--- config.mk ---
export PLATFORM = ihp-sg13g2
export DESIGN_NAME = axil_reg_bridge
export DESIGN_NICKNAME = d
export VERILOG_FILES = /design/src/rtl/axil_reg_pkg.sv /design/src/rtl/axil_reg_bridge.sv
export SDC_FILE = /design/constraint.sdc
export NUM_CORES = 1
export LEC_CHECK = 0
export BUFFER_PORTS_ARGS = -buffer_cell sg13g2_buf_4
export CORE_MARGIN = 22
export CORE_UTILIZATION = 45
export DETAILED_ROUTE_END_ITERATION = 16
export GPL_TIMING_DRIVEN = 0
export PLACE_DENSITY_LB_ADDON = 0.3
export SYNTH_ARGS = -nofsm -noshare
export SYNTH_HDL_FRONTEND = slang
export SYNTH_SLANG_ARGS = --single-unit
--- constraint.sdc ---
create_clock -name aclk -period 2.5 [get_ports aclk]
set_input_delay 0.625 -clock aclk [delete_from_list [all_inputs] [get_ports aclk]]
set_output_delay 0.625 -clock aclk [all_outputs]
set_load 0.02 [all_outputs]
--- src/rtl/axil_reg_pkg.sv ---
// -----------------------------------------------------------------------------
// axil_reg_pkg
// Shared types and helpers for the AXI4-Lite to register-bus bridge.
//   state_t       : bridge FSM states
//   RESP_OKAY     : AXI OKAY response code
//   RESP_DECERR   : AXI DECERR response code (address outside decoded window)
//   strb_to_mask  : expands a 4-bit byte strobe into a 32-bit bit mask
// -----------------------------------------------------------------------------
package axil_reg_pkg;

    typedef enum logic [2:0] {
        IDLE,
        WR_EXEC,
        WR_RMW,
        WR_RESP,
        RD_EXEC,
        RD_RESP
    } state_t;

    localparam logic [1:0] RESP_OKAY   = 2'b00;
    localparam logic [1:0] RESP_DECERR = 2'b11;

    function automatic logic [31:0] strb_to_mask(input logic [3:0] strb);
        logic [31:0] mask;
        mask = '0;
        for (int i = 0; i < 4; i++) begin
            mask[i*8 +: 8] = {8{strb[i]}};
        end
        return mask;
    endfunction

endpackage

--- src/rtl/axil_reg_bridge.sv ---
// -----------------------------------------------------------------------------
// axil_reg_bridge
// AXI4-Lite slave that turns host register accesses into the flat register-bus
// strobe interface (reg_wen / reg_addr / reg_wdata / reg_rdata). One transaction
// is in flight at a time; simultaneous write and read requests are granted
// alternately. Partial-strobe writes are performed as read-modify-write.
//
// Ports:
//   aclk, areset          clock, synchronous active-high reset
//   s_axil_aw* / s_axil_w* write address / data channels (accepted together)
//   s_axil_b*             write response channel
//   s_axil_ar*            read address channel
//   s_axil_r*             read data channel
//   reg_wen               one-cycle write strobe to the register file
//   reg_addr              word-aligned register byte address (holds while idle)
//   reg_wdata             register write data
//   reg_rdata             combinational read data for reg_addr
// -----------------------------------------------------------------------------
module axil_reg_bridge
    import axil_reg_pkg::*;
#(
    parameter int          ADDR_WIDTH   = 32,
    parameter logic [31:0] DECODE_LIMIT = 32'h0000_0100,
    parameter bit          RMW_EN       = 1'b1
) (
    input  logic                  aclk,
    input  logic                  areset,

    input  logic [ADDR_WIDTH-1:0] s_axil_awaddr,
    input  logic                  s_axil_awvalid,
    output logic                  s_axil_awready,
    input  logic [31:0]           s_axil_wdata,
    input  logic [3:0]            s_axil_wstrb,
    input  logic                  s_axil_wvalid,
    output logic                  s_axil_wready,
    output logic [1:0]            s_axil_bresp,
    output logic                  s_axil_bvalid,
    input  logic                  s_axil_bready,

    input  logic [ADDR_WIDTH-1:0] s_axil_araddr,
    input  logic                  s_axil_arvalid,
    output logic                  s_axil_arready,
    output logic [31:0]           s_axil_rdata,
    output logic [1:0]            s_axil_rresp,
    output logic                  s_axil_rvalid,
    input  logic                  s_axil_rready,

    output logic                  reg_wen,
    output logic [ADDR_WIDTH-1:0] reg_addr,
    output logic [31:0]           reg_wdata,
    input  logic [31:0]           reg_rdata
);

    localparam logic [ADDR_WIDTH-1:0] LIMIT      = ADDR_WIDTH'(DECODE_LIMIT);
    // Masking (rather than slicing) keeps every address bit in use.
    localparam logic [ADDR_WIDTH-1:0] ALIGN_MASK = {{(ADDR_WIDTH-2){1'b1}}, 2'b00};

    state_t     state, state_nx;
    logic       last_rd, last_rd_nx;   // 1 = read won the most recent conflict
    logic [3:0] wstrb_q;

    logic wr_req, rd_req, grant_wr, grant_rd;
    logic decerr, full_wr;

    // A write request needs both AW and W; a lone channel simply waits.
    assign wr_req   = s_axil_awvalid & s_axil_wvalid;
    assign rd_req   = s_axil_arvalid;
    assign grant_wr = wr_req & (~rd_req | last_rd);
    assign grant_rd = rd_req & (~wr_req | ~last_rd);

    assign decerr   = (reg_addr >= LIMIT);
    // With RMW disabled the strobes are ignored and every write is full-word.
    assign full_wr  = (wstrb_q == 4'hF) | ~RMW_EN;

    // ------------------------------------------------------------------------
    // State register
    // ------------------------------------------------------------------------
    always_ff @(posedge aclk) begin
        if (areset) begin
            state   <= IDLE;
            last_rd <= 1'b1;   // first conflict after reset goes to the write
        end else begin
            state   <= state_nx;
            last_rd <= last_rd_nx;
        end
    end

    // ------------------------------------------------------------------------
    // Next state and handshake / strobe outputs
    // ------------------------------------------------------------------------
    always_comb begin
        state_nx       = state;
        last_rd_nx     = last_rd;
        s_axil_awready = 1'b0;
        s_axil_wready  = 1'b0;
        s_axil_arready = 1'b0;
        s_axil_bvalid  = 1'b0;
        s_axil_rvalid  = 1'b0;
        reg_wen        = 1'b0;

        case (state)
            IDLE: begin
                if (grant_wr) begin
                    s_axil_awready = 1'b1;
                    s_axil_wready  = 1'b1;
                    state_nx       = WR_EXEC;
                end else if (grant_rd) begin
                    s_axil_arready = 1'b1;
                    state_nx       = RD_EXEC;
                end
                // Only a genuine conflict moves the arbitration pointer.
                if (wr_req && rd_req) begin
                    last_rd_nx = grant_rd;
                end
            end
            WR_EXEC: begin
                if (decerr) begin
                    state_nx = WR_RESP;
                end else if (full_wr) begin
                    reg_wen  = 1'b1;
                    state_nx = WR_RESP;
                end else begin
                    state_nx = WR_RMW;
                end
            end
            WR_RMW: begin
                reg_wen  = 1'b1;
                state_nx = WR_RESP;
            end
            WR_RESP: begin
                s_axil_bvalid = 1'b1;
                if (s_axil_bready) begin
                    state_nx = IDLE;
                end
            end
            RD_EXEC: begin
                state_nx = RD_RESP;
            end
            RD_RESP: begin
                s_axil_rvalid = 1'b1;
                if (s_axil_rready) begin
                    state_nx = IDLE;
                end
            end
            default: begin
                state_nx = IDLE;
            end
        endcase

        // Reset wins immediately: an in-flight write must not strobe the
        // register file in the cycle reset is asserted.
        if (areset) begin
            s_axil_awready = 1'b0;
            s_axil_wready  = 1'b0;
            s_axil_arready = 1'b0;
            s_axil_bvalid  = 1'b0;
            s_axil_rvalid  = 1'b0;
            reg_wen        = 1'b0;
        end
    end

    // ------------------------------------------------------------------------
    // Datapath registers
    // ------------------------------------------------------------------------
    always_ff @(posedge aclk) begin
        if (areset) begin
            reg_addr     <= '0;
            reg_wdata    <= '0;
            wstrb_q      <= '0;
            s_axil_bresp <= RESP_OKAY;
            s_axil_rresp <= RESP_OKAY;
            s_axil_rdata <= '0;
        end else begin
            case (state)
                IDLE: begin
                    if (s_axil_awready) begin
                        reg_addr  <= s_axil_awaddr & ALIGN_MASK;
                        reg_wdata <= s_axil_wdata;
                        wstrb_q   <= s_axil_wstrb;
                    end else if (s_axil_arready) begin
                        reg_addr  <= s_axil_araddr & ALIGN_MASK;
                    end
                end
                WR_EXEC: begin
                    if (decerr) begin
                        s_axil_bresp <= RESP_DECERR;
                    end else begin
                        s_axil_bresp <= RESP_OKAY;
                        // reg_wdata still holds the host data here; fold in
                        // the untouched bytes of the current register value.
                        if (!full_wr) begin
                            reg_wdata <= (reg_rdata & ~strb_to_mask(wstrb_q)) |
                                         (reg_wdata &  strb_to_mask(wstrb_q));
                        end
                    end
                end
                RD_EXEC: begin
                    if (decerr) begin
                        s_axil_rdata <= '0;
                        s_axil_rresp <= RESP_DECERR;
                    end else begin
                        s_axil_rdata <= reg_rdata;
                        s_axil_rresp <= RESP_OKAY;
                    end
                end
                default: ;
            endcase
        end
    end

endmodule

--- ihp-sg13g2_excerpts/config.mk ---
# Excerpt of ihp-sg13g2/config.mk
# The design's config.mk overrides what is set with ?=.
export DONT_USE_CELLS += \
sg13g2_lgcp_1 \
sg13g2_sighold \
sg13g2_slgcp_1 \
sg13g2_dfrbp_2
export CORE_MARGIN ?= 17.5
export PLACE_DENSITY ?= 0.65
export MIN_ROUTING_LAYER    ?= Metal2
export MAX_ROUTING_LAYER    ?= Metal5
--- ihp-sg13g2_excerpts/tech.lef ---
# Excerpt of ihp-sg13g2/lef/sg13g2_tech.lef
LAYER Metal1
  TYPE ROUTING ;
  DIRECTION HORIZONTAL ;
  PITCH 0.42 ;
  WIDTH 0.16 ;
END Metal1
LAYER Metal2
  TYPE ROUTING ;
  DIRECTION VERTICAL ;
  PITCH 0.48 ;
  WIDTH 0.20 ;
END Metal2
LAYER Metal3
  TYPE ROUTING ;
  DIRECTION HORIZONTAL ;
  PITCH 0.42 ;
  WIDTH 0.20 ;
END Metal3
LAYER Metal4
  TYPE ROUTING ;
  DIRECTION VERTICAL ;
  PITCH 0.48 ;
  WIDTH 0.20 ;
END Metal4
LAYER Metal5
  TYPE ROUTING ;
  DIRECTION HORIZONTAL ;
  PITCH 0.42 ;
  WIDTH 0.20 ;
END Metal5
# Excerpt of ihp-sg13g2/lef/sg13g2_stdcell.lef
SITE CoreSite
  CLASS CORE ;
  SIZE 0.48 BY 3.78 ;
END CoreSite
--- ihp-sg13g2_excerpts/setRC.tcl ---
# Excerpt of ihp-sg13g2/setRC.tcl
# Resistance in kohm and capacitance in pF, per um of wire. Final timing uses extracted values instead.
set_layer_rc -layer Metal2 -resistance 2.53519E-03 -capacitance 1.69121E-04
set_layer_rc -layer Metal3 -resistance 1.54329E-03 -capacitance 1.82832E-04
set_layer_rc -layer Metal4 -resistance 6.31424E-04 -capacitance 1.66454E-04
set_layer_rc -layer Metal5 -resistance 6.84051E-04 -capacitance 8.57431E-05
set_wire_rc -signal -resistance 2.07259E-03 -capacitance 1.73072E-04
set_wire_rc -clock -resistance 2.48603E-03 -capacitance 1.44812E-04
--- ihp-sg13g2_excerpts/cells.lib ---
/* Parts of the Liberty data used for synthesis and timing (excerpt, values as in the source).
   Cells: for some kinds of gate, the type with the most total area after synthesis of run 1. Some
   cells of the worst setup path after layout of run 1 are included. Some of that path's arcs have
   their delay table, in full. Further tables are examples, with their first few index points only.
   Everything else is left out. */
/* ihp-sg13g2/lib/sg13g2_stdcell_typ_1p20V_25C.lib */
library (sg13g2_stdcell_typ_1p20V_25C) {
  delay_model : table_lookup;
  capacitive_load_unit (1,pf);
  leakage_power_unit : "1pW";
  time_unit : "1ns";
  voltage_unit : "1V";
  nom_temperature : 25;
  nom_voltage : 1.2;
  operating_conditions (sg13g2_stdcell_typ_1p20V_25C) {
    process : 1;
    temperature : 25;
    voltage : 1.2;
  }
  power_lut_template (POWER_7x7ds1) {
    variable_1 : input_transition_time;
    variable_2 : total_output_net_capacitance;
  }
  lu_table_template (TIMING_DELAY_7x7ds1) {
    variable_1 : input_net_transition;
    variable_2 : total_output_net_capacitance;
  }
  power_lut_template (passive_POWER_7x1ds1) {
    variable_1 : input_transition_time;
  }
  cell (sg13g2_a21oi_1) {
    area : 9.072;
    cell_leakage_power : 114.477;
    pin (Y) {
      direction : "output";
      function : "!((A1*A2)+B1)";
      internal_power () {
        related_pin : "B1";
        rise_power (POWER_7x7ds1) {
          index_1 ("0.0186, 0.0966, 0.174");
          index_2 ("0.001, 0.0234, 0.039");
          values ( \
            "0.00220478, 0.00264468, 0.0026041", \
            "0.00214634, 0.00240001, 0.00244723", \
            "0.00229774, 0.00232475, 0.00238325" \
          );
        }
      }
    }
    pin (A1) {
      direction : "input";
      capacitance : 0.00301392;
      rise_capacitance : 0.00298592;
      fall_capacitance : 0.00304192;
    }
    pin (A2) {
      direction : "input";
      capacitance : 0.00304949;
      rise_capacitance : 0.00309582;
      fall_capacitance : 0.00300316;
    }
    pin (B1) {
      direction : "input";
      capacitance : 0.00287829;
      rise_capacitance : 0.0029488;
      fall_capacitance : 0.00280779;
    }
  }
  cell (sg13g2_buf_1) {
    area : 7.2576;
    pin (X) {
      direction : "output";
      function : "A";
      timing () {
        related_pin : "A";
        timing_sense : positive_unate;
        timing_type : combinational;
        cell_rise (TIMING_DELAY_7x7ds1) {
          index_1 ("0.0186, 0.0966, 0.174, 0.3294, 0.6408, 1.263, 2.5074");
          index_2 ("0.001, 0.0234, 0.039, 0.0648, 0.108, 0.18, 0.3");
          values ( \
            "0.0497009, 0.115315, 0.158891, 0.230819, 0.350969, 0.551218, 0.884669", \
            "0.0829743, 0.149228, 0.192875, 0.26469, 0.385024, 0.585176, 0.91895", \
            "0.103788, 0.170779, 0.214343, 0.286279, 0.406452, 0.606907, 0.940268", \
            "0.132908, 0.202704, 0.246186, 0.317797, 0.437829, 0.63809, 0.971759", \
            "0.172056, 0.249008, 0.292117, 0.363637, 0.483223, 0.683356, 1.01661", \
            "0.224761, 0.315172, 0.358203, 0.429152, 0.5489, 0.747993, 1.08054", \
            "0.295565, 0.406667, 0.45348, 0.525325, 0.64542, 0.845755, 1.1786" \
          );
        }
      }
    }
    pin (A) {
      direction : "input";
      capacitance : 0.00226339;
      rise_capacitance : 0.00229273;
      fall_capacitance : 0.00223405;
    }
  }
  cell (sg13g2_dfrbpq_1) {
    area : 48.9888;
    cell_leakage_power : 510.516;
    pin (Q) {
      direction : "output";
      function : "IQ";
    }
    pin (CLK) {
      direction : "input";
      capacitance : 0.00276968;
      rise_capacitance : 0.00296935;
      fall_capacitance : 0.00253673;
      internal_power () {
        rise_power (passive_POWER_7x1ds1) {
          index_1 ("0.0186, 0.0966, 0.174");
          values ( \
            "0.0110468, 0.0106605, 0.0106869" \
          );
        }
      }
    }
    pin (D) {
      direction : "input";
      capacitance : 0.00141962;
      rise_capacitance : 0.00140953;
      fall_capacitance : 0.00142972;
    }
    pin (RESET_B) {
      direction : "input";
      capacitance : 0.00508666;
      rise_capacitance : 0.00509659;
      fall_capacitance : 0.00507838;
    }
    ff (IQ,IQN) {
      clear : "RESET_B'";
      clocked_on : "CLK";
      next_state : "D";
    }
  }
  cell (sg13g2_inv_1) {
    area : 5.4432;
    pin (Y) {
      direction : "output";
      function : "!(A)";
      timing () {
        related_pin : "A";
        timing_sense : negative_unate;
        timing_type : combinational;
        cell_fall (TIMING_DELAY_7x7ds1) {
          index_1 ("0.0186, 0.0966, 0.174, 0.3294, 0.6408, 1.263, 2.5074");
          index_2 ("0.001, 0.0234, 0.039, 0.0648, 0.108, 0.18, 0.3");
          values ( \
            "0.0198838, 0.0721482, 0.106608, 0.163526, 0.258838, 0.417664, 0.68239", \
            "0.0396842, 0.11785, 0.155482, 0.21366, 0.309006, 0.467732, 0.732414", \
            "0.0504068, 0.151895, 0.196172, 0.259858, 0.357974, 0.517016, 0.781368", \
            "0.0639681, 0.20284, 0.259958, 0.33725, 0.447722, 0.613551, 0.87889", \
            "0.0825663, 0.278092, 0.355484, 0.457674, 0.59548, 0.788178, 1.07181", \
            "0.10692, 0.382434, 0.493138, 0.633677, 0.820791, 1.06594, 1.40599", \
            "0.138582, 0.518518, 0.678865, 0.883179, 1.1421, 1.4823, 1.92415" \
          );
        }
      }
    }
    pin (A) {
      direction : "input";
      capacitance : 0.00286745;
      rise_capacitance : 0.0029192;
      fall_capacitance : 0.00281571;
    }
  }
  cell (sg13g2_mux2_1) {
    area : 18.144;
    cell_leakage_power : 246.339;
    pin (X) {
      direction : "output";
      function : "(!S*A0)+(S*A1)";
    }
    pin (A0) {
      direction : "input";
      capacitance : 0.00278055;
      rise_capacitance : 0.00282301;
      fall_capacitance : 0.00273808;
    }
    pin (A1) {
      direction : "input";
      capacitance : 0.00288461;
      rise_capacitance : 0.0029269;
      fall_capacitance : 0.00284232;
    }
    pin (S) {
      direction : "input";
      capacitance : 0.00505031;
      rise_capacitance : 0.00509659;
      fall_capacitance : 0.00500403;
    }
  }
  cell (sg13g2_nand3_1) {
    area : 9.072;
    cell_leakage_power : 87.1848;
    pin (Y) {
      direction : "output";
      function : "!(A*B*C)";
    }
    pin (A) {
      direction : "input";
      capacitance : 0.00287977;
      rise_capacitance : 0.00291574;
      fall_capacitance : 0.0028438;
    }
    pin (B) {
      direction : "input";
      capacitance : 0.00300949;
      rise_capacitance : 0.00311491;
      fall_capacitance : 0.00290407;
    }
    pin (C) {
      direction : "input";
      capacitance : 0.00297917;
      rise_capacitance : 0.00310025;
      fall_capacitance : 0.00285809;
    }
  }
  cell (sg13g2_nor4_1) {
    area : 10.8864;
    cell_leakage_power : 99.7618;
    pin (Y) {
      direction : "output";
      function : "!(A+B+C+D)";
    }
    pin (A) {
      direction : "input";
      capacitance : 0.00298675;
      rise_capacitance : 0.0029524;
      fall_capacitance : 0.00302109;
    }
    pin (B) {
      direction : "input";
      capacitance : 0.003003;
      rise_capacitance : 0.00299387;
      fall_capacitance : 0.00301212;
    }
    pin (C) {
      direction : "input";
      capacitance : 0.00297233;
      rise_capacitance : 0.00298617;
      fall_capacitance : 0.00295848;
    }
    pin (D) {
      direction : "input";
      capacitance : 0.00283259;
      rise_capacitance : 0.00292446;
      fall_capacitance : 0.00274073;
    }
  }
}
== Cells and area after synthesis of run 1, for the excerpt's cell types ==
{| class="wikitable"
|+ Instances and area
! library cell !! count !! area of all instances (µm²)
|-
| dfrbpq_1 || 104 || 5094.8
|-
| a21oi_1 || 127 || 1152.1
|-
| mux2_1 || 36 || 653.2
|-
| nand3_1 || 66 || 598.8
|-
| nor4_1 || 34 || 370.1
|-
| buf_1 || 46 || 333.8
|-
| inv_1 || 35 || 190.5
|-
| types not in the excerpt (27) || 210 || 2006.7
|-
| all cells || 658 || 10400.1
|}

== Slew, load and delay along the final worst setup path of run 1 ==
Loads are pin plus wire capacitance. Wire resistance can move a delay away from a plain table lookup.

* Path type: input -> output
* Input arrival: 0.6250 ns

{| class="wikitable"
|+ Arcs
! library cell !! timing arc !! edges !! input wire delay (ns) !! input transition (ns) !! fanout !! load (pF) !! arc delay (ns)
|-
| buf_4 || A->X || rise->rise || 0.0001 || 0.0002 || 1 || 0.0042 || 0.0636
|-
| and2_1 || B->X || rise->rise || 0.0000 || 0.0213 || 4 || 0.0211 || 0.1334
|-
| and2_1 || A->X || rise->rise || 0.0005 || 0.0954 || 1 || 0.0025 || 0.1027
|-
| buf_1 || A->X || rise->rise || 0.0000 || 0.0267 || 6 || 0.0335 || 0.1466
|-
| or3_1 || B->X || rise->rise || 0.0007 || 0.1421 || 1 || 0.0035 || 0.1234
|-
| buf_1 || A->X || rise->rise || 0.0000 || 0.0292 || 4 || 0.0192 || 0.1075
|-
| buf_2 || A->X || rise->rise || 0.0001 || 0.0856 || 3 || 0.0192 || 0.1163
|-
| buf_1 || A->X || rise->rise || 0.0003 || 0.0508 || 8 || 0.0404 || 0.1764
|-
| inv_1 || A->Y || rise->fall || 0.0008 || 0.1697 || 1 || 0.0043 || 0.0645
|-
| buf_4 || A->X || fall->fall || 0.0000 || 0.0446 || 1 || 0.0236 || 0.0905
|}

* Arrival: 1.7529 ns
* Data required time: 1.8750 ns
* Slack: 0.1221 ns

==> key figures, run 1 <==
Outcome
  – Status: finished with violations
  – Violated checks: fanout limit

STA
  – Final min period: 2.38 ns
  – Worst slew pin tran: 0.264 ns
  – Final Hold Vio Count: 0
  – Max-fanout violation count: 1
  – Final Max Slew Viols: 0
  – Period Utilization, post-route: 0.951
  – Slew headroom: 0.895
  – RSZ-0062 raised after global routing: false
  – Final clock skew: 0.00648 ns
  – # setup viols final: 0
  – F_max: 421 MHz
  – Sum of negative setup slack: 0 ns

Place
  – Dpl hpwl: 25300 µm
  – Dpl cells: 1054
  – Port Buffer Count: 237
  – Placer Congestion: 0.604

Critical path
  – Worst-path fanout max: 8
  – FF-to-FF Start: state[1]$_SDFFE_PP0P_
  – CP endpoint kind: output pin
  – CP max stage delay: 0.18 ns
  – Crit path buffers/inverters: 7
  – Worst path required time: 1.88 ns
  – Worst path cell trace: buf_4 -> and2_1 -> and2_1 -> buf_1 -> or3_1 -> buf_1 -> buf_2 -> buf_1 -> inv_1 -> buf_4
  – Largest delay contributor family on the critical path: buffers and inverters
  – Critical setup path kind: in2out
  – Crit path launch type: input port
  – Crit path max-delay cell type: buf_1
  – Cell mode on critical path: buf_1
  – CP startpoint: s_axil_wvalid
  – CP arrival: 1.75 ns

Global routing
  – Initial antenna violation count: 0
  – GR Overflow Total: 0
  – First-pass GRT wire length: 45300 µm
  – Number of global-route vias before repair: 6066
  – Pin count of the biggest net entering global routing: 17
  – GRT Util Overall: 0.105

Min path
  – Hold path startpoint: s_axil_rdata[18]$_SDFFE_PP0P_
  – Worst min path class: reg2reg

Layout
  – Diode count: 0
  – Count of non-filler cells in the finished layout: 1079
  – Layout cell share with drive strength beyond 1: 0.277
  – P&R area growth vs syn: 51.8%
  – Nets: 1212

Floorplanning
  – Die extent in x: 196 µm
  – DIE AREA: 38400 µm²
  – Initial Util: 0.453
  – Tap Count: 0
  – Cell Rows: 40
  – Die height: 196 µm
  – Core area: 22900 µm²
  – IO Count: 245

Routing
  – Metal4 wire length: 1130 µm
  – Iteration count of the initial detailed-routing pass: 4
  – Post-DR wirelength/cell: 28.1 µm
  – Routed Antenna Nets: 0
  – DRC violations left: 0
  – Routed WL: 30300 µm
  – Iter 0 DRT Violations: 343
  – Routed vias: 5883
  – Metal2 WL: 15600 µm
  – WL Metal3: 13500 µm
  – Drt via density: 5.45

Synth
  – Synth cell types: 34
  – Yosys reg bits: 104
  – Synth Cell Area: 10400 µm²
  – Synth Flop Type: dfrbpq_1
  – Avg Cell Area, Syn: 15.8 µm²
  – Yosys warnings: 1
  – Post-synthesis cell count: 658
  – Sequential share of the synthesized area: 0.490

Clock tree
  – Reg clk slew, reported paths: 0.03 ns
  – Cts bufs inserted: 17
  – CTS Buffer Depth: 2
  – CTS tree: done
  – Htree depth: 4
  – Clk Latency, worst-skew pair: 0.30 ns
  – Clock Sinks: 104
  – CTS Root Cell: buf_8

Power and ir drop
  – Pwr/cell area: 373 nW/µm²
  – Power Total: 5.89 mW
  – Peak VDD IR: 0.00678 V
  – Leakage power: 557 nW

Flow run
  – Max-cap check violation count: 0
## power by group
part / internal (mW) / switching [mW]
combinational: 0.793 / 0.954
clock: 0.967 / 0.492
sequential: 2.58 / 0.108
## what timing repair did
action / CTS / global route
endpoints found under the setup margin: 0 / 3
hold buffers: 0 / 0
resized for setup: 0 / 2
setup buffers: 0 / 0
## flip-flops by register name, indices dropped and copies added (netlist names)
signal	count
state	3
reg_wdata	32
last_rd	1
s_axil_rresp	1
reg_addr	30
s_axil_bresp	1
wstrb_q	4
s_axil_rdata	32
## metal layers
| metal | vias to the layer above | global-route usage | part of all wire |
|---|---|---|---|
| Metal5 | - | 0 | 0 |
| Metal4 | 0 | 0.00300 | 0.037 |
| Metal3 | 169 | 0.165 | 0.45 |
| Metal2 | 2631 | 0.265 | 0.52 |
| Metal1 | 3083 | - | - |
## kinds of logic (layout without fill, tap and decap cells)
kind of cell              count (synthesis)  after routing  synth area share
muxes                                    36             36            0.0628
xor gates and xnor gates                  1              1           0.00140
buffers and inverters                   108            425            0.0832
AOI/OAI and AO/OA                       167            167             0.149
and+or+nand+nor                         240            240             0.212
DFF                                     104            104             0.490
other                                     2            106           0.00140
## cell usage in the layout (no fill, tap or decap), types with 34 or more instances in the layout
cell type  instances
buf_4            240
nand3_1           66
tiehi            104
a21oi_1          127
nor4_1            34
nor2b_1           35
buf_1             99
dfrbpq_1         104
nand2_1           66
mux2_1            36
inv_1             43
## final timing paths
check                                                     end  slack [ns]  cells past startpoint
worst max-delay path                           s_axil_arready        0.12                     10
worst min-delay path            s_axil_rdata[18]$_SDFFE_PP0P_        0.29                      2
worst max register to register      reg_addr[30]$_SDFFE_PP0P_        0.96                     10
worst min register to register  s_axil_rdata[18]$_SDFFE_PP0P_        0.29                      2
## final cells by class
| class | count | area, µm² |
|---|---|---|
| Buffer | 69 | 646 |
| Clock buffer | 17 | 749 |
| Clock inverter | 8 | 43.5 |
| Fill cell | 1172 | 7140 |
| Inverter | 39 | 220 |
| Multi-Input combinational cell | 444 | 4430 |
| Sequential cell | 104 | 5090 |
| Tie cell | 106 | 769 |
| Timing Repair Buffer | 292 | 3840 |
## per-stage QoR
stage           util  area (µm²)  worst slack, ns  hold slack (ns)
2_1_floorplan      -       11200            0.578            0.333
3_3_place_gp   0.636       14600            0.280            0.284
3_5_place_dp   0.654       15000           0.0403            0.288
4_1_cts        0.688       15800           0.0275            0.297
5_1_grt        0.689       15800           0.0165            0.306
6_report       0.689       15800            0.122            0.291
## worst register-to-register path: stages, from the launching register on
cell	delay [ns]
dfrbpq_1	0.18
buf_8	0.08
nor3_2	0.18
nand3_1	0.13
buf_1	0.10
buf_4	0.09
buf_1	0.17
buf_1	0.13
buf_1	0.16
o21ai_1	0.13
a21oi_1	0.06
## cell usage after synthesis, types with 8 or more instances
cell,n,area (µm²)
nor4_1,34,370
dfrbpq_1,104,5090
a21oi_1,127,1150
o21ai_1,33,299
nand2_1,66,479
nand3_1,66,599
inv_1,35,191
buf_1,46,334
and2_1,8,72.6
buf_2,14,127
nor2b_1,35,318
mux2_1,36,653
Power figures use the tool's default switching activity.
==> run 2, diff against run 1 <==
--- a/config.mk
+++ b/config.mk
@@ -11,6 +11,7 @@
 export DETAILED_ROUTE_END_ITERATION = 16
 export GPL_TIMING_DRIVEN = 0
 export PLACE_DENSITY_LB_ADDON = 0.3
+export RECOVER_POWER = 50
 export SYNTH_ARGS = -nofsm -noshare
 export SYNTH_HDL_FRONTEND = slang
 export SYNTH_SLANG_ARGS = --single-unit
==> key figures, run 2 (synthesis gave the netlist of run 1 again) <==
Outcome
  – Status: finished with violations
  – Violated checks: fanout limit

Layout
  – Diode count: 0 (unchanged)
  – Commonest non-fill, non-tap cells in the layout: buf_1 (199), buf_4 (141), a21oi_1 (127)
  – Layout cell share with drive strength beyond 1: 0.183 (-0.0945)
  – Nets: 1212 (unchanged)
  – Biggest regs: reg_wdata: 32 flops, s_axil_rdata: 32 flops, reg_addr: 30 flops
  – Layout Utilization: 0.657 (-0.0316)
  – Seq. cell area: 5090 µm² (unchanged)
  – Commonest non-fill, non-tap cell in the layout: buf_1
  – Multi-input logic area: 4420 µm² (about the same)
  – Fill cells: 1224 (+4.4%)
  – P&R area growth vs syn: 44.9%

Place
  – Placer Congestion: 0.604 (unchanged)
  – Port Buffer Count: 237 (unchanged)
  – Dpl hpwl: 25300 µm (unchanged)

STA
  – Final clock skew: 0.00663 ns (+0.000153 ns)
  – Period Utilization, post-route: 0.952 (about the same)
  – Slew headroom: 0.853 (-0.0417)
  – Worst slew pin tran: 0.369 ns (+0.105 ns)
  – Max-fanout violation count: 1 (unchanged)
  – # setup viols final: 0 (unchanged)
  – Final min period: 2.38 ns (+0.00176 ns)
  – Final Max Slew Viols: 0 (unchanged)
  – Sum of negative setup slack: 0 ns (unchanged)
  – F_max: 420 MHz (about the same)
  – RSZ-0062 raised after global routing: false
  – Hold_ws: 0.288 ns (-0.00314 ns)
  – Final Hold Vio Count: 0 (unchanged)

Global routing
  – GRT Util Overall: 0.105 (unchanged)
  – First-pass GRT wire length: 45300 µm (unchanged)
  – Pin count of the biggest net entering global routing: 17 (unchanged)
  – GR Overflow Total: 0 (unchanged)
  – Initial antenna violation count: 0 (unchanged)
  – Number of global-route vias before repair: 6066 (unchanged)

Clock tree
  – Post-CTS Setup Bufs: 0 (unchanged)
  – CTS Buffer Depth: 2 (unchanged)
  – Reg clk slew, reported paths: 0.03 ns (about the same)
  – Cts bufs inserted: 17 (unchanged)
  – Clk Latency, worst-skew pair: 0.30 ns (about the same)
  – CTS Root Cell: buf_8
  – Clock Sinks: 104 (unchanged)
  – Post-CTS resize count: 0 (unchanged)
  – Cts hold-fix bufs: 0 (unchanged)
  – Htree depth: 4 (unchanged)
  – CTS tree: done

Floorplanning
  – Core area: 22900 µm² (unchanged)
  – DIE AREA: 38400 µm² (unchanged)
  – Cell Rows: 40 (unchanged)
  – Die extent in x: 196 µm (unchanged)
  – IO Count: 245 (unchanged)
  – Die height: 196 µm (unchanged)
  – Tap Count: 0 (unchanged)
  – Initial Util: 0.453 (unchanged)

Flow run
  – Max-cap check violation count: 0 (unchanged)

Routing
  – Metal4 wire length: 1040 µm (-8.4%)
  – Metal2 WL: 15700 µm (+0.37%)
  – Routed Antenna Nets: 0 (unchanged)
  – WL Metal3: 13600 µm (+0.34%)
  – Post-DR wirelength/cell: 28.1 µm (about the same)
  – Routed WL: 30300 µm (about the same)
  – Routed vias: 5896 (+0.22%)
  – DRC violations left: 0 (unchanged)
  – Iter 0 DRT Violations: 376 (+9.6%)
  – Drt via density: 5.46 (+0.22%)
  – Iteration count of the initial detailed-routing pass: 4 (unchanged)

Critical path
  – CP max stage delay: 0.18 ns (about the same)
  – Crit path launch type: input port
  – Largest delay contributor family on the critical path: buffers and inverters
  – Worst-path fanout max: 8 (unchanged)
  – CP endpoint kind: output pin
  – Critical setup path kind: in2out
  – Crit path buffers/inverters: 7 (unchanged)
  – Cell mode on critical path: buf_1
  – Worst path cell trace: buf_4 -> and2_1 -> and2_1 -> buf_1 -> or3_1 -> buf_1 -> buf_2 -> buf_1 -> inv_1 -> buf_4
  – Worst path required time: 1.88 ns (about the same)
  – CP arrival: 1.75 ns (about the same)
  – Crit path max-delay cell type: buf_1

Min path
  – Worst min path class: reg2reg

Power and ir drop
  – Leakage power: 578 nW (+3.8%)
  – Pwr/cell area: 382 nW/µm² (+2.2%)
  – Peak VDD IR: 0.00682 V (+0.54%)
==> run 2: area by class of cell <==
type | count | area share
Buffer | 69 | 0.0423
Clock buffer | 17 | 0.0497
Clock inverter | 8 | 0.00289
Inverter | 39 | 0.0145
Multi-Input combinational cell | 444 | 0.294
Sequential cell | 104 | 0.338
Tie cell | 106 | 0.0511
Timing Repair Buffer | 292 | 0.208
==> run 2: per-stage QoR <==
stage | power, mW | worst slack (ns) | instance area, µm² | cells
final | 5.75 | 0.120 | 15100 | 1079
after CTS | 5.92 | 0.0275 | 15800 | 1079
after detailed placement | 4.45 | 0.0403 | 15000 | 1054
after global placement | 4.33 | 0.280 | 14600 | 999
after floorplan | 3.67 | 0.578 | 11200 | 762
after global routing | 5.99 | 0.0165 | 15100 | 1079
==> run 2: worst paths after layout <==
kind	start	end	slack (ns)	depth (start not counted)
worst max-delay path	s_axil_wvalid	s_axil_arready	0.12	10
worst min-delay path	s_axil_rdata[18]$_SDFFE_PP0P_	s_axil_rdata[18]$_SDFFE_PP0P_	0.29	2
worst max register to register	reg_addr[25]$_SDFFE_PP0P_	s_axil_rdata[16]$_SDFFE_PP0P_	0.80	8
worst min register to register	s_axil_rdata[18]$_SDFFE_PP0P_	s_axil_rdata[18]$_SDFFE_PP0P_	0.29	2
==> run 2: where the power goes <==
group | switching, mW | total [mW] | internal [mW]
Combinational | 0.952 | 1.61 | 0.657
Clock | 0.495 | 1.46 | 0.967
Sequential | 0.0978 | 2.68 | 2.58
==> run 2: layer usage <==
| layer | share of wire | GRT usage |
|---|---|---|
| Metal3 | 0.45 | 0.165 |
| Metal2 | 0.52 | 0.265 |
| Metal5 | 0.00016 | 0 |
| Metal4 | 0.034 | 0.00300 |
==> run 2: worst min-delay path: stages (launching register included) <==
cell and delay, ns:
dfrbpq_1 0.17, nand2_1 0.03, a21oi_1 0.05
==> run 3, diff against run 2 <==
--- a/config.mk
+++ b/config.mk
@@ -7,7 +7,7 @@
 export LEC_CHECK = 0
 export BUFFER_PORTS_ARGS = -buffer_cell sg13g2_buf_4
 export CORE_MARGIN = 22
-export CORE_UTILIZATION = 45
+export CORE_UTILIZATION = 30
 export DETAILED_ROUTE_END_ITERATION = 16
 export GPL_TIMING_DRIVEN = 0
 export PLACE_DENSITY_LB_ADDON = 0.3
==> key figures, run 3 (synthesis gave the netlist of run 1 again) <==
Critical path
  – CP endpoint kind: output pin
  – CP arrival: 1.74 ns (about the same)
  – CP startpoint: s_axil_wvalid
  – Critical setup path kind: in2out
  – FF-to-FF Start: reg_addr[8]$_SDFFE_PP0P_
  – Worst path required time: 1.88 ns (about the same)
  – Worst-path fanout max: 8 (unchanged)
  – Crit path launch type: input port

Routing
  – Routed Antenna Nets: 0 (unchanged)
  – Routed vias: 5849 (-0.80%)
  – Routed WL: 32500 µm (+7.2%)
  – Iter 0 DRT Violations: 258 (-31%)
  – Iteration count of the initial detailed-routing pass: 4 (unchanged)
  – Drt via density: 5.42 (-0.80%)
  – Post-DR wirelength/cell: 30.1 µm (+7.2%)
  – DRC violations left: 0 (unchanged)

Power and ir drop
  – Pwr/cell area: 384 nW/µm² (+0.54%)
  – Reg power frac: 0.463 (-0.003)
  – Int Power: 4.20 mW (about the same)
  – Logic gate share of total power: 0.281 (about the same)
  – Switching Fraction: 0.273 (+0.00402)
  – Leakage power: 1290 nW (+120%)
  – Peak VDD IR: 0.00390 V (-43%)
  – Switching power total: 1.58 mW (+2.1%)
  – Clock Power Share: 0.257 (+0.003)

Layout
  – P&R area growth vs syn: 44.9% (about the same)
  – Diode count: 0 (unchanged)
  – Commonest non-fill, non-tap cells in the layout: buf_1 (197), buf_4 (141), a21oi_1 (127)
  – Layout cell share with drive strength beyond 1: 0.184 (+0.00185)
  – Fill cells: 2154 (+76%)
  – Layout Utilization: 0.438 (-0.219)
  – Biggest regs: reg_wdata: 32 flops, s_axil_rdata: 32 flops, reg_addr: 30 flops
  – Commonest non-fill, non-tap cell in the layout: buf_1
  – Nets: 1212 (unchanged)

STA
  – Worst slew pin tran: 0.379 ns (+0.0104 ns)
  – Sum of negative setup slack: 0 ns (unchanged)
  – Final Hold Vio Count: 0 (unchanged)
  – Max-fanout violation count: 1 (unchanged)
  – Final Max Slew Viols: 0 (unchanged)
  – # setup viols final: 0 (unchanged)
  – Final clock skew: 0.00610 ns (-0.000528 ns)
  – Final min period: 2.37 ns (-0.0121 ns)
  – F_max: 422 MHz (+0.51%)
  – RSZ-0062 raised after global routing: false
  – Period Utilization, post-route: 0.947 (-0.00484)
  – Slew headroom: 0.849 (-0.00415)

Clock tree
  – Clk Latency, worst-skew pair: 0.30 ns (about the same)
  – Clock Sinks: 104 (unchanged)
  – Reg clk slew, reported paths: 0.03 ns (about the same)
  – CTS Buffer Depth: 2 (unchanged)
  – Cts hold-fix bufs: 0 (unchanged)
  – CTS tree: done
  – Htree depth: 4 (unchanged)
  – CTS Root Cell: buf_8
  – Cts bufs inserted: 17 (unchanged)

Floorplanning
  – IO Count: 245 (unchanged)
  – Cell Rows: 49 (+23%)
  – DIE AREA: 53000 µm² (+38%)
  – Core area: 34400 µm² (+50%)
  – Tap Count: 0 (unchanged)
  – Initial Util: 0.302 (-0.151)
  – Die height: 230 µm (+17%)
  – Die extent in x: 230 µm (+17%)

Outcome
  – Violated checks: fanout limit
  – Status: finished with violations

Global routing
  – First-pass GRT wire length: 46800 µm (+3.3%)
  – Initial antenna violation count: 0 (unchanged)
  – GRT Util Overall: 0.0812 (-0.0242)
  – Number of global-route vias before repair: 6165 (+1.6%)
  – GR Overflow Total: 0 (unchanged)
  – Pin count of the biggest net entering global routing: 17 (unchanged)

Min path
  – Hold path startpoint: s_axil_rdata[15]$_SDFFE_PP0P_
  – Worst min path class: reg2reg

Place
  – Dpl hpwl: 27300 µm (+8.0%)
  – Placer Congestion: 0.585 (-3.1%)
  – Port Buffer Count: 237 (unchanged)

Flow run
  – Max-cap check violation count: 0 (unchanged)
run 3: changes by cell type in the layout (fill, tap and decap cells not counted):
| cell | delta |
|---|---|
| buf_1 | -2 |
| buf_2 | +2 |
run 3: area by class of cell:
| class | instances | area [µm²] | area share |
|---|---|---|---|
| Buffer | 69 | 637 | 0.0423 |
| Clock buffer | 17 | 749 | 0.0497 |
| Clock inverter | 8 | 43.5 | 0.00289 |
| Inverter | 39 | 218 | 0.0144 |
| Multi-Input combinational cell | 444 | 4420 | 0.293 |
| Sequential cell | 104 | 5090 | 0.338 |
| Tie cell | 106 | 769 | 0.0511 |
| Timing Repair Buffer | 292 | 3140 | 0.208 |
run 3: power groups by stage:
stage / clock (mW) / combinational [mW] / sequential [mW]
2_1_floorplan: 0 / 0.874 / 2.79
3_3_place_gp: 0 / 1.67 / 2.70
3_5_place_dp: 0 / 1.76 / 2.71
4_1_cts: 1.52 / 1.77 / 2.69
5_1_grt: 1.58 / 1.78 / 2.69
6_report: 1.48 / 1.62 / 2.68
run 3: timing repair:
item	CTS	global route
setup endpoints to repair	3	3
gates resized for setup	1	3
setup buffers	0	0
run 3: final timing paths:
kind / end / cells after the start / slack (ns)
worst min register to register: s_axil_rdata[15]$_SDFFE_PP0P_ / 2 / 0.29
worst max-delay path: s_axil_arready / 10 / 0.13
worst min-delay path: s_axil_rdata[15]$_SDFFE_PP0P_ / 2 / 0.29
worst max register to register: s_axil_rdata[14]$_SDFFE_PP0P_ / 8 / 0.78
run 3: critical path: stages:
cell    delay (ns)
buf_4         0.06
and2_1        0.13
and2_1        0.10
buf_1         0.13
or3_1         0.11
buf_1         0.11
buf_2         0.12
buf_1         0.19
inv_1         0.07
buf_4         0.09
run 3: per-layer routing:
layer,vias to the layer above,global-route usage,routed length (µm)
Metal1,3081,-,-
Metal2,2677,0.192,16200
Metal3,91,0.137,15600
Metal5,-,0,0
Metal4,0,0.00126,639
run 3: metrics by stage:
stage          instance area, µm²  cells  setup WS, ns  total power [mW]  hold slack, ns
2_1_floorplan               11200    762         0.578              3.67           0.333
3_3_place_gp                14600    999         0.290              4.37           0.285
3_5_place_dp                15000   1054       -0.0383              4.47           0.287
4_1_cts                     15800   1079        0.0333              5.98           0.296
5_1_grt                     15100   1079        0.0184              6.05           0.304
6_report                    15100   1079         0.132              5.78           0.289
